--- config.mk ---
export PLATFORM = ihp-sg13g2
export DESIGN_NAME = gate_self_tester
export DESIGN_NICKNAME = d
export VERILOG_FILES = /design/src/rtl/gate_test_pkg.sv /design/src/rtl/settle_timer.sv /design/src/rtl/gate_self_tester.sv
export SDC_FILE = /design/constraint.sdc
export NUM_CORES = 1
export LEC_CHECK = 0
export ABC_CLOCK_PERIOD_IN_PS = 1200
export BUFFER_PORTS_ARGS = -buffer_cell sg13g2_buf_2
export CAP_MARGIN = 20
export CORE_MARGIN = 30
export CORE_UTILIZATION = 28
export DETAILED_ROUTE_END_ITERATION = 10
export PLACE_DENSITY = 0.53
export SYNTH_ARGS = -nofsm -noshare
export SYNTH_HDL_FRONTEND = slang
export SYNTH_SLANG_ARGS = --single-unit
--- constraint.sdc ---
create_clock -name i_Clk -period 1.2 [get_ports i_Clk]
set_input_delay 0.12 -clock i_Clk [delete_from_list [all_inputs] [get_ports i_Clk]]
set_output_delay 0.12 -clock i_Clk [all_outputs]
set_load 0.05 [all_outputs]
--- src/rtl/gate_test_pkg.sv ---
// Shared definitions for the gate self-tester.
//   gate_state_t : tester FSM state encoding
//   NUM_VECTORS  : number of input vectors applied to a 2-input gate
package gate_test_pkg;

  localparam int NUM_VECTORS = 4;

  typedef enum logic [1:0] {
    ST_IDLE   = 2'd0,
    ST_SETTLE = 2'd1,
    ST_CHECK  = 2'd2,
    ST_DONE   = 2'd3
  } gate_state_t;

endpackage : gate_test_pkg

--- src/rtl/settle_timer.sv ---
// Settle timer: counts cycles a stimulus vector has been held.
// Ports:
//   i_Clk, i_Rst : clock, async active-high reset
//   i_Clear      : synchronous clear to zero (has priority over enable)
//   i_Enable     : count up by one this cycle
//   o_Tc         : high while the count equals SETTLE_CYCLES-1
module settle_timer #(
  parameter int SETTLE_CYCLES = 10
) (
  input  logic i_Clk,
  input  logic i_Rst,
  input  logic i_Clear,
  input  logic i_Enable,
  output logic o_Tc
);

  localparam int CW = $clog2(SETTLE_CYCLES + 1);
  localparam logic [CW-1:0] TC_VAL = CW'(SETTLE_CYCLES - 1);

  logic [CW-1:0] count;

  // Counting stops at the terminal value so the counter can never wrap,
  // even if enable is held past terminal count.
  always_ff @(posedge i_Clk or posedge i_Rst) begin
    if (i_Rst) begin
      count <= '0;
    end else if (i_Clear) begin
      count <= '0;
    end else if (i_Enable && (count != TC_VAL)) begin
      count <= count + 1'b1;
    end
  end

  assign o_Tc = (count == TC_VAL);

endmodule : settle_timer

--- src/rtl/gate_self_tester.sv ---
// Exhaustive self-tester for a 2-input combinational gate. Applies the four
// input vectors in order, waits SETTLE_CYCLES for each, compares the gate
// response with the EXPECTED truth table and reports a verdict.
// Ports:
//   i_Clk, i_Rst        : clock, async active-high reset
//   i_Start             : start request (accepted only in IDLE or DONE)
//   i_Result            : response of the gate under test
//   o_Stim_1, o_Stim_2  : gate inputs (vector index bit 1 / bit 0)
//   o_Busy              : sequence running
//   o_Done              : sequence complete, verdict valid
//   o_Pass, o_Fail      : verdict
//   o_Fail_Vector       : index of first mismatching vector (0 if none)
//   o_Error_Count       : number of mismatching vectors
//
// state     | meaning
// ----------+-----------------------------------------------------------
// ST_IDLE   | waiting for start, stim held at 00
// ST_SETTLE | current vector applied, waiting for the gate to settle
// ST_CHECK  | single cycle: compare i_Result with EXPECTED[index]
// ST_DONE   | verdict held, stim at 00, waiting for restart
module gate_self_tester
  import gate_test_pkg::*;
#(
  parameter int         SETTLE_CYCLES = 10,
  parameter logic [3:0] EXPECTED      = 4'b1000
) (
  input  logic       i_Clk,
  input  logic       i_Rst,
  input  logic       i_Start,
  input  logic       i_Result,
  output logic       o_Stim_1,
  output logic       o_Stim_2,
  output logic       o_Busy,
  output logic       o_Done,
  output logic       o_Pass,
  output logic       o_Fail,
  output logic [1:0] o_Fail_Vector,
  output logic [2:0] o_Error_Count
);

  localparam logic [1:0] LAST_IDX = 2'(NUM_VECTORS - 1);

  gate_state_t state, state_nxt;
  logic [1:0]  idx, idx_nxt;
  logic [2:0]  err_nxt;
  logic [1:0]  fail_vec_nxt;
  logic        busy_nxt, done_nxt;
  logic [1:0]  stim_nxt;
  logic        timer_clear, timer_en, timer_tc;

  settle_timer #(
    .SETTLE_CYCLES(SETTLE_CYCLES)
  ) u_settle_timer (
    .i_Clk   (i_Clk),
    .i_Rst   (i_Rst),
    .i_Clear (timer_clear),
    .i_Enable(timer_en),
    .o_Tc    (timer_tc)
  );

  always_comb begin
    state_nxt    = state;
    idx_nxt      = idx;
    err_nxt      = o_Error_Count;
    fail_vec_nxt = o_Fail_Vector;
    timer_clear  = 1'b0;
    timer_en     = 1'b0;

    case (state)
      ST_IDLE, ST_DONE: begin
        if (i_Start) begin
          state_nxt    = ST_SETTLE;
          idx_nxt      = 2'd0;
          err_nxt      = 3'd0;
          fail_vec_nxt = 2'd0;
          timer_clear  = 1'b1;
        end
      end
      ST_SETTLE: begin
        timer_en = 1'b1;
        if (timer_tc) begin
          state_nxt = ST_CHECK;
        end
      end
      ST_CHECK: begin
        timer_clear = 1'b1;
        if (i_Result != EXPECTED[idx]) begin
          err_nxt = o_Error_Count + 3'd1;
          // Only the first mismatch of a run records its vector.
          if (o_Error_Count == 3'd0) begin
            fail_vec_nxt = idx;
          end
        end
        if (idx == LAST_IDX) begin
          state_nxt = ST_DONE;
        end else begin
          idx_nxt   = idx + 2'd1;
          state_nxt = ST_SETTLE;
        end
      end
      default: state_nxt = ST_IDLE;
    endcase

    // Outputs are derived from the next state so they can be registered
    // and still line up with the state they describe.
    busy_nxt = (state_nxt == ST_SETTLE) || (state_nxt == ST_CHECK);
    done_nxt = (state_nxt == ST_DONE);
    stim_nxt = busy_nxt ? idx_nxt : 2'b00;
  end

  always_ff @(posedge i_Clk or posedge i_Rst) begin
    if (i_Rst) begin
      state         <= ST_IDLE;
      idx           <= 2'd0;
      o_Stim_1      <= 1'b0;
      o_Stim_2      <= 1'b0;
      o_Busy        <= 1'b0;
      o_Done        <= 1'b0;
      o_Pass        <= 1'b0;
      o_Fail        <= 1'b0;
      o_Fail_Vector <= 2'd0;
      o_Error_Count <= 3'd0;
    end else begin
      state         <= state_nxt;
      idx           <= idx_nxt;
      o_Stim_1      <= stim_nxt[1];
      o_Stim_2      <= stim_nxt[0];
      o_Busy        <= busy_nxt;
      o_Done        <= done_nxt;
      o_Pass        <= done_nxt && (err_nxt == 3'd0);
      o_Fail        <= done_nxt && (err_nxt != 3'd0);
      o_Fail_Vector <= fail_vec_nxt;
      o_Error_Count <= err_nxt;
    end
  end

endmodule : gate_self_tester

==> results.py, run 1 <==
metrics = {
    "final_layout": {
        "fillers": 443,
        "diodes": 0,
        "register_area_um2": 931,
        "final_cells": 129,
        "drive_above_1_share_pct": 23.3,
        "area_growth_pct": 9.45,
        "fin_util_pct": 31.5,
        "multi_input_area_um2": 780,
        "num-nets-final": 134,
    },
    "place": {
        "port_buffers": 14,
        "dp_slack_ns": 0.205,
        "dp_hpwl_mm": 2.43,
        "post-place-cells": 123,
        "gp_congestion": 0.491,
    },
    "floorplan": {
        "die_width_um": 141,
        "core_um2": 6400,
        "ios": 15,
        "start_util_pct": 28.8,
        "dieArea_um2": 19900,
        "fp.dieH_um": 141,
        "nWellTaps": 0,
        "rows": 21,
    },
    "timing": {
        "hold_viol_final": 0,
        "finalSetupViolCount": 0,
        "drv_fanout": 0,
        "setup_ws_ns": 0.185,
        "tightestPinTransition_ns": 0.229,
        "tns_ns": 0,
        "slew_headroom_pct": 90.9,
        "slew_violations": 0,
        "skew_ns": 0.00245,
        "rsz0062_at_grt": "no",
        "min_period_ns": 1.01,
        "finalCritPeriodShare_pct": 84.6,
        "max_freq_mhz": 986,
    },
    "power_and_ir_drop": {
        "irDropWorstVdd_v": 0.00456,
        "power_uw": 2280,
        "power.leakage_uw": 0.278,
        "cellPowerDensity_nw_per_um2": 1130,
    },
    "run": {
        "max_cap_viol_count": 0,
    },
    "critical_path": {
        "start_kind": "register",
        "end_kind": "register",
        "critical_path_class": "reg -> reg",
        "worstPathRequired_ns": 1.27,
        "cp.arrival_ns": 1.08,
        "crit_fanout": 7,
    },
    "global_routing": {
        "grt.busiest_layer": "Metal2",
        "antenna_found_initial": 0,
        "grt_pass1_vias": 808,
        "use_metal2_pct": 5.47,
        "use_metal3_pct": 3.66,
        "grt_max_degree": 9,
        "track_usage_pct": 2.23,
        "grt_pass1_wl_mm": 4.85,
        "grt-ovfl-total": 0,
        "globalRoutemetal4Util_pct": 0,
    },
    "clock_network": {
        "clockBufferDepth": 2,
        "tritoncts": "built",
        "clock_latency_ns": 0.18,
        "cts_setup_buffers": 0,
        "cts_root_buf": "buf_4",
        "cts_max_level": 2,
        "cts_resized": 0,
        "cts_num_sinks": 19,
        "hold_buffers": 0,
        "cts_made_buffers": 5,
        "clk_pin_slew_ns": 0.04,
    },
    "route": {
        "vias": 795,
        "drt_iter0_markers": 26,
        "drc": 0,
        "first_pass_iters": 4,
        "drt_wl_total_mm": 3.04,
        "antenna_left": 0,
        "wl_per_cell_um": 23.5,
        "drt-vias-per-instance": 6.16,
    },
    "logic_synthesis": {
        "synth_area_leaders": "dfrbpq_1 (50%), o21ai_1 (4.4%), nor2_1 (3.5%)",
        "synth_ff_type": "dfrbpq_1",
        "syn_nets": 110,
        "syn_avg_cell_area_um2": 17.4,
        "syn_area_um2": 1840,
        "ys_top_cells_by_count": "dfrbpq_1 (19), nor2_1 (9), o21ai_1 (9), inv_1 (7), a21oi_1 (6)",
        "synth_top_area_share_pct": 50.5,
        "synth.distinct_cells": 32,
        "postSynthCellCount": 106,
        "yosysMostFrequentCell": "dfrbpq_1",
        "yosysTopAreaCell": "dfrbpq_1",
        "yosysWarnings": 1,
        "yosysSeqAreaShare_pct": 50.5,
        "synth-seq-cells": 19,
    },
    "worst_hold_path": {
        "hold_path_class": "in -> reg",
    },
    "outcome": {
        "status": "finished, final reports clean",
    },
}
-- cell families after synthesis --
family | count (synthesis) | synth area share [%]
compound gates | 25 | 14.2
xor+xnor | 5 | 3.94
buf+inv | 12 | 7.19
flops | 19 | 50.5
mux | 3 | 2.95
simple gates | 42 | 21.3
-- cell type report --
type / instances / share of cell area [%]
flip-flops and latches: 19 / 46.1
multi-input cells: 75 / 38.7
repair buffers: 19 / 8.18
clock buffers: 5 / 3.60
inverters: 10 / 3.15
clock inverters: 1 / 0.270
-- path summary, 6_finish.rpt --
| kind | startpoint | end | slack [ns] | depth (start not counted) |
|---|---|---|---|---|
| worst max-delay path | state[0]$_DFF_PP0_ | u_settle_timer.count[1]$_DFFE_PP0P_ | 0.19 | 5 |
| worst min-delay path | i_Start | u_settle_timer.count[0]$_DFFE_PP0P_ | 0.22 | 3 |
| worst max register to register | state[0]$_DFF_PP0_ | u_settle_timer.count[1]$_DFFE_PP0P_ | 0.19 | 5 |
| worst min register to register | u_settle_timer.count[2]$_DFFE_PP0P_ | u_settle_timer.count[2]$_DFFE_PP0P_ | 0.34 | 1 |
| max in group asynchronous | i_Rst | o_Busy$_DFF_PP0_ | 0.66 | 3 |
| min in group asynchronous | i_Rst | idx[0]$_DFF_PP0_ | 0.31 | 2 |
-- flip-flops by register name (all words and copies together), names as in the netlist --
signal / count
idx: 2
o_Pass: 1
u_settle_timer.count: 4
o_Stim_2: 1
o_Busy: 1
o_Fail_Vector: 2
o_Stim_1: 1
o_Fail: 1
state: 2
o_Error_Count: 3
o_Done: 1
-- through the flow --
step	area [um^2]	hold WS, ns
after floorplan	1840	0.286
after global placement	1940	0.327
after detailed placement	1940	0.330
after CTS	2020	0.220
after global routing	2020	0.218
final	2020	0.219
-- worst max-delay path: stages, from the launching register on --
cell      delay, ns
dfrbpq_1       0.25
buf_1          0.16
inv_2          0.06
nor2_1         0.20
and3_1         0.17
a21o_1         0.07
-- cell usage in the layout (no fill, tap or decap), types with 3 or more instances in the layout --
cell / count
buf_2: 15
dfrbpq_1: 19
nor3_1: 4
xor2_1: 3
a21oi_1: 6
nor2b_1: 3
nor2_1: 9
a21o_1: 5
o21ai_1: 9
inv_1: 8
nand2_1: 5
buf_1: 4
mux2_1: 3
a22oi_1: 3
buf_4: 5
and2_1: 5
-- metal layers --
metal | wire [um] | part of all wire [%] | vias up
Metal5 | 0 | 0 | -
Metal4 | 5 | 0.16 | 0
Metal3 | 1370 | 45 | 2
Metal2 | 1660 | 55 | 368
Metal1 | - | - | 425
-- power breakdown --
part	total [uW]	switching, uW	internal (uW)
sequential	1260	120	1140
clock	290	135	155
combinational	727	448	279
Note: power is estimated with default switching activity, not from simulation.
==> run 2: changes to the inputs <==
--- a/config.mk
+++ b/config.mk
@@ -5,7 +5,7 @@
 export SDC_FILE = /design/constraint.sdc
 export NUM_CORES = 1
 export LEC_CHECK = 0
-export ABC_CLOCK_PERIOD_IN_PS = 1200
+export ABC_CLOCK_PERIOD_IN_PS = 1000
 export BUFFER_PORTS_ARGS = -buffer_cell sg13g2_buf_2
 export CAP_MARGIN = 20
 export CORE_MARGIN = 30
==> constraint.sdc (replaced) <==
create_clock -name i_Clk -period 1 [get_ports i_Clk]
set_input_delay 0.1 -clock i_Clk [delete_from_list [all_inputs] [get_ports i_Clk]]
set_output_delay 0.1 -clock i_Clk [all_outputs]
set_load 0.05 [all_outputs]
==> run 2 against run 1 <==
Compared with the run above: combinational power grew 25%; critical endpoint is now o_Fail_Vector[1]$_DFFE_PP0P_; setup slack lost 0.11 ns; sequential power grew 20%; critical path type unchanged.
==> results.py, run 2 (same netlist as run 1, synthesis figures left out) <==
metrics = {
    "global_routing": {
        "grt_pass1_wl_mm": 4.83,
        "grt-ovfl-total": 0,
        "grt_pass1_vias": 796,
        "track_usage_pct": 2.28,
        "antenna_found_initial": 0,
        "grt_max_degree": 9,
    },
    "critical_path": {
        "worstPathRequired_ns": 1.07,
        "worstPathCellList": "xor2_1 -> or2_1 -> and2_1 -> mux2_1",
        "cp_top_family": "flip-flops",
        "r2r_start": "state[1]$_DFF_PP0_",
        "start_kind": "register",
        "path_buf_inv": 0,
        "r2r_cells": 4,
        "end_kind": "register",
        "slowest_stage": "dfrbpq_1",
        "critPathMaxStageDelay_ns": 0.28,
        "rrSetupSlack_ns": 0.08,
        "critical_path_class": "reg -> reg",
        "r2r-end": "o_Fail_Vector[1]$_DFFE_PP0P_",
        "crit_fanout": 6,
        "cp.arrival_ns": 1.00,
    },
    "place": {
        "post-place-cells": 127,
        "dp_hpwl_mm": 2.45,
        "port_buffers": 14,
        "dpl_cell_area_um2": 1970,
        "gp_congestion": 0.467,
    },
    "final_layout": {
        "area_growth_pct": 11.4,
        "final_common_cell": "dfrbpq_1",
        "drive_above_1_share_pct": 24.8,
        "fillers": 443,
        "largest_register_ffs": 4,
        "top_regs": "u_settle_timer.count (4), o_Error_Count (3)",
        "fin_util_pct": 32.1,
        "top_register": "u_settle_timer.count",
        "final_cells": 133,
        "fin_area_um2": 2050,
        "num-nets-final": 138,
        "diodes": 0,
        "final_cell_mix": "dfrbpq_1 (18), buf_2 (16), o21ai_1 (9)",
    },
    "clock_network": {
        "tritoncts": "built",
        "cts_setup_buffers": 0,
        "cts_root_buf": "buf_4",
        "cts_num_sinks": 19,
        "clock_latency_ns": 0.19,
        "clk_pin_slew_ns": 0.04,
        "cts_made_buffers": 5,
        "cts_max_level": 2,
        "clockBufferDepth": 2,
    },
    "route": {
        "vias": 788,
        "drt-vias-per-instance": 5.92,
        "drt_iter0_markers": 30,
        "antenna_left": 0,
        "wl_per_cell_um": 23.1,
        "drc": 0,
        "drt_wl_total_mm": 3.07,
        "first_pass_iters": 4,
    },
    "timing": {
        "slew_violations": 0,
        "tightestPinTransition_ns": 0.203,
        "max_freq_mhz": 1080,
        "rsz0062_at_grt": "no",
        "min_period_ns": 0.923,
        "hold_viol_final": 0,
        "skew_ns": 0.00429,
        "tns_ns": 0,
        "finalSetupViolCount": 0,
        "drv_fanout": 0,
        "slew_headroom_pct": 91.9,
        "finalCritPeriodShare_pct": 92.3,
    },
    "run": {
        "max_cap_viol_count": 0,
    },
    "worst_hold_path": {
        "hold_path_class": "in -> reg",
        "hold-path-endpoint": "state[0]$_DFF_PP0_",
        "whs_path_depth": 3,
        "hold_path.startpoint": "i_Start",
    },
    "floorplan": {
        "die_width_um": 141,
        "nWellTaps": 0,
        "dieArea_um2": 19900,
        "core_um2": 6400,
        "start_util_pct": 28.8,
        "ios": 15,
        "rows": 21,
        "fp.dieH_um": 141,
    },
    "power_and_ir_drop": {
        "power.leakage_uw": 0.277,
        "irDropWorstVdd_v": 0.0115,
        "cellPowerDensity_nw_per_um2": 1350,
    },
    "outcome": {
        "status": "finished, final reports clean",
    },
}
-- run 2: how the worst max path moves through the flow --
| stage | depth (start not counted) | startpoint | endpoint |
|---|---|---|---|
| after floorplan | 3 | o_Error_Count[0]$_DFF_PP0_ | o_Fail_Vector[0]$_DFFE_PP0P_ |
| after global placement | 4 | idx[0]$_DFF_PP0_ | o_Fail$_DFF_PP0_ |
| after detailed placement | 4 | idx[0]$_DFF_PP0_ | o_Fail$_DFF_PP0_ |
| after CTS | 4 | idx[0]$_DFF_PP0_ | o_Fail$_DFF_PP0_ |
| after global routing | 4 | idx[0]$_DFF_PP0_ | o_Fail$_DFF_PP0_ |
| final | 4 | state[1]$_DFF_PP0_ | o_Fail_Vector[1]$_DFFE_PP0P_ |
-- run 2: per-layer routing --
metal | vias to the layer above | global-route usage (%) | wire length [um]
Metal3 | 4 | 3.55 | 1330
Metal4 | 0 | 0 | 12
Metal5 | - | 0 | 0
Metal1 | 429 | - | -
Metal2 | 355 | 5.81 | 1730
-- run 2: cell type report --
| class | instances | area, um^2 | share of cell area, % |
|---|---|---|---|
| inverters | 10 | 63.5 | 3.09 |
| repair buffers | 23 | 196 | 9.54 |
| flip-flops and latches | 19 | 933 | 45.4 |
| clock buffers | 5 | 72.6 | 3.53 |
| clock inverters | 1 | 5.44 | 0.265 |
| multi-input cells | 75 | 784 | 38.2 |
-- run 2: where the power goes --
| part | total (uW) | internal [uW] | switching (uW) |
|---|---|---|---|
| registers | 1510 | 1370 | 140 |
| clock network | 352 | 186 | 165 |
| logic | 909 | 361 | 549 |
-- run 2: metrics by stage --
| stage | total power [uW] | hold slack [ns] | setup WS, ns |
|---|---|---|---|
| after floorplan | 2260 | 0.266 | 0.0989 |
| after global placement | 2430 | 0.327 | 0.0807 |
| after detailed placement | 2430 | 0.325 | 0.0505 |
| after CTS | 2790 | 0.199 | 0.0346 |
| after global routing | 2940 | 0.216 | 0.00993 |
| final | 2770 | 0.198 | 0.0770 |
-- run 2: timing repair --
item                       4_1_cts  5_1_grt
resized for setup                0        2
hold buffers                     0        0
setup endpoints to repair        0        7
-- run 2: worst reg2reg max path, delay by kind of cell (launching register included) --
kind / cells / stage delay [ns]
xor gates and xnor gates: 1 / 0.22
DFF: 1 / 0.28
muxes: 1 / 0.09
and+or+nand+nor: 2 / 0.22
==> run 3: changes to the inputs <==
--- a/config.mk
+++ b/config.mk
@@ -10,8 +10,10 @@
 export CAP_MARGIN = 20
 export CORE_MARGIN = 30
 export CORE_UTILIZATION = 28
+export CTS_CLUSTER_DIAMETER = 80
 export DETAILED_ROUTE_END_ITERATION = 10
 export PLACE_DENSITY = 0.53
 export SYNTH_ARGS = -nofsm -noshare
 export SYNTH_HDL_FRONTEND = slang
+export SYNTH_HIERARCHICAL = 1
 export SYNTH_SLANG_ARGS = --single-unit
==> run 3 against run 2 <==
Compared with the run above: cell area shrank 0.97%; die area shrank 0.85%; sequential power is essentially flat; critical endpoint is now u_settle_timer/count[3]$_DFFE_PP0P_; critical path type unchanged; via count shrank 3.3%; setup slack lost 0.017 ns; routed wire length shrank 2.9%; synthesized cell count shrank 3.8%; combinational power shrank 7.2%.
==> results.py, run 3 <==
metrics = {
    "logic_synthesis": {
        "yosysMostFrequentCell": "dfrbpq_1",
        "yosysSeqAreaShare_pct": 51.2,
        "syn_area_um2": 1820,
        "synth.distinct_cells": 24,
        "synth_top_area_share_pct": 51.2,
        "synth_ff_type": "dfrbpq_1",
        "syn_nets": 106,
        "yosysWarnings": 4,
        "postSynthCellCount": 102,
        "yosysTopAreaCell": "dfrbpq_1",
        "synth-seq-cells": 19,
        "syn_avg_cell_area_um2": 17.8,
        "ys_top_cells_by_count": "dfrbpq_1 (19), o21ai_1 (11), inv_1 (10), nand2_1 (7)",
        "synth_area_leaders": "dfrbpq_1 (51%), o21ai_1 (5.5%), buf_16 (5.0%)",
    },
    "power_and_ir_drop": {
        "irDropWorstVdd_v": 0.00547,
        "p_sw_share_pct": 30.3,
        "p_int_uw": 1860,
        "pwr-share-clk_pct": 13.2,
        "seqPwrFrac_pct": 55.2,
        "cellPowerDensity_nw_per_um2": 1310,
        "pwr-share-comb_pct": 31.6,
        "p_sw_uw": 809,
        "power.leakage_uw": 0.276,
    },
    "timing": {
        "tightestPinTransition_ns": 0.247,
        "tns_ns": 0,
        "max_freq_mhz": 1060,
        "setup_ws_ns": 0.0597,
        "hold_viol_final": 0,
        "slew_violations": 0,
        "slew_headroom_pct": 90.1,
        "finalCritPeriodShare_pct": 94.0,
        "finalSetupViolCount": 0,
        "skew_ns": 0.00540,
        "min_period_ns": 0.940,
        "drv_fanout": 0,
    },
    "critical_path": {
        "critical_path_class": "reg -> reg",
        "slowest_stage": "dfrbpq_1",
        "r2r_start": "state[1]$_DFF_PP0_",
        "worstPathRequired_ns": 1.07,
        "rrSetupSlack_ns": 0.06,
        "start_kind": "register",
        "path_buf_inv": 1,
        "end_kind": "register",
        "r2r-end": "u_settle_timer/count[3]$_DFFE_PP0P_",
        "cp_top_family": "simple AND/OR/NAND/NOR gates",
        "crit_fanout": 6,
        "worstPathCellList": "buf_1 -> nor2b_2 -> nand4_1 -> xor2_1 -> nor2_1",
        "critPathMaxStageDelay_ns": 0.22,
        "cp.arrival_ns": 1.01,
        "r2r_cells": 5,
    },
    "run": {
        "max_cap_viol_count": 0,
    },
    "place": {
        "dp_slack_ns": 0.0867,
        "port_buffers": 14,
        "gp_congestion": 0.499,
        "dp_hpwl_mm": 2.39,
    },
    "clock_network": {
        "tritoncts": "built",
        "cts_made_buffers": 5,
        "cts_max_level": 2,
        "cts_root_buf": "buf_4",
        "cts_num_sinks": 19,
        "clockBufferDepth": 2,
        "clk_pin_slew_ns": 0.04,
        "clock_latency_ns": 0.19,
    },
    "route": {
        "first_pass_iters": 4,
        "drt_wl_total_mm": 2.98,
        "antenna_left": 0,
        "vias": 762,
        "drc": 0,
        "drt-vias-per-instance": 5.77,
        "wl_per_cell_um": 22.6,
        "drt_iter0_markers": 27,
    },
    "final_layout": {
        "top_regs": "u_settle_timer/count (4), o_Error_Count (3)",
        "area_growth_pct": 12.0,
        "top_register": "u_settle_timer/count",
        "final_common_cell": "dfrbpq_1",
        "final_cell_mix": "dfrbpq_1 (18), buf_2 (14), buf_1 (12)",
        "largest_register_ffs": 4,
        "num-nets-final": 137,
        "drive_above_1_share_pct": 21.2,
        "diodes": 0,
    },
    "floorplan": {
        "rows": 21,
        "start_util_pct": 28.5,
        "nWellTaps": 0,
        "die_width_um": 141,
        "dieArea_um2": 19800,
        "core_um2": 6360,
        "ios": 15,
        "fp.dieH_um": 141,
    },
    "worst_hold_path": {
        "whs_path_depth": 3,
        "hold_path.startpoint": "i_Start",
        "hold_path_class": "in -> reg",
        "hold-path-endpoint": "state[0]$_DFF_PP0_",
    },
    "global_routing": {
        "grt_max_degree": 9,
        "track_usage_pct": 2.26,
        "antenna_found_initial": 0,
        "grt_pass1_wl_mm": 4.96,
        "grt-ovfl-total": 0,
        "grt_pass1_vias": 822,
    },
    "outcome": {
        "status": "finished, final reports clean",
    },
}
[run 3: cell count changes after synthesis, moves of 3 or more]
cell / previous run / this run
nor2b_1: 3 / 0
a21o_1: 5 / 1
nor3_1: 4 / 1
nor2b_2: 0 / 3
nor2_1: 9 / 6
inv_1: 7 / 10
[run 3: what timing repair did]
action | in CTS | in global routing
setup buffers | 0 | 3
endpoints found under the hold margin | 0 | 0
resized for setup | 0 | 3
hold buffers | 0 | 0
setup endpoints to repair | 0 | 4
[run 3: layout make-up]
| cell class | instances | area, um^2 |
|---|---|---|
| Fill cell | 439 | 4330 |
| Timing Repair Buffer | 26 | 214 |
| Sequential cell | 19 | 933 |
| Multi-Input combinational cell | 71 | 755 |
| Clock inverter | 1 | 5.44 |
| Clock buffer | 5 | 72.6 |
| Inverter | 10 | 54.4 |
[run 3: how the worst max path moves through the flow]
| stage | startpoint | to | slack (ns) | cells past startpoint |
|---|---|---|---|---|
| floorplan | idx[0]$_DFF_PP0_ | o_Fail_Vector[0]$_DFFE_PP0P_ | 0.1 | 4 |
| global placement | idx[1]$_DFF_PP0_ | o_Fail_Vector[0]$_DFFE_PP0P_ | 0.1 | 4 |
| detailed placement | state[1]$_DFF_PP0_ | u_settle_timer/count[3]$_DFFE_PP0P_ | 0.09 | 5 |
| CTS | state[0]$_DFF_PP0_ | u_settle_timer/count[3]$_DFFE_PP0P_ | 0.07 | 4 |
| global route | state[1]$_DFF_PP0_ | u_settle_timer/count[3]$_DFFE_PP0P_ | -0.002 | 5 |
| finish | state[1]$_DFF_PP0_ | u_settle_timer/count[3]$_DFFE_PP0P_ | 0.06 | 5 |
[run 3: cell families (layout without fill, tap and decap cells)]
family	after synthesis	count (layout)	synth area share, %
AO/OA/AOI/OAI	20	20	10.6
XOR/XNOR	6	6	4.80
buffers and inverters	12	42	7.99
flip-flops	19	19	51.2
multiplexers	3	3	3.00
AND/OR/NAND/NOR	42	42	22.4
[run 3: metal layers]
layer	up-vias	track usage (%)	routed length [um]
Metal3	4	3.67	1340
Metal4	0	0	29
Metal5	-	0	0
Metal2	335	5.56	1610
Metal1	423	-	-
[run 3: power groups by stage]
stage                     sequential (uW)  combinational, uW  clock [uW]
after floorplan                      1600                596           0
after global placement               1470                818           0
after detailed placement             1480                825           0
after CTS                            1470                829         361
after global routing                 1500                941         397
final                                1480                844         353
[run 3: stage by stage]
stage	hold WS (ns)	std cells	power [uW]	area (um^2)	utilization, %
finish	0.187	132	2670	2030	32.0
global route	0.189	132	2840	2030	32.0
CTS	0.179	129	2660	2000	31.4
detailed placement	0.325	123	2300	1920	30.1
global placement	0.326	123	2290	1920	30.1
floorplan	0.233	102	2200	1820	-
[run 3: worst reg2reg max path, stage delays in order (launching register included)]
cell	delay (ns)
dfrbpq_1	0.22
buf_1	0.13
nor2b_2	0.13
nand4_1	0.16
xor2_1	0.12
nor2_1	0.05
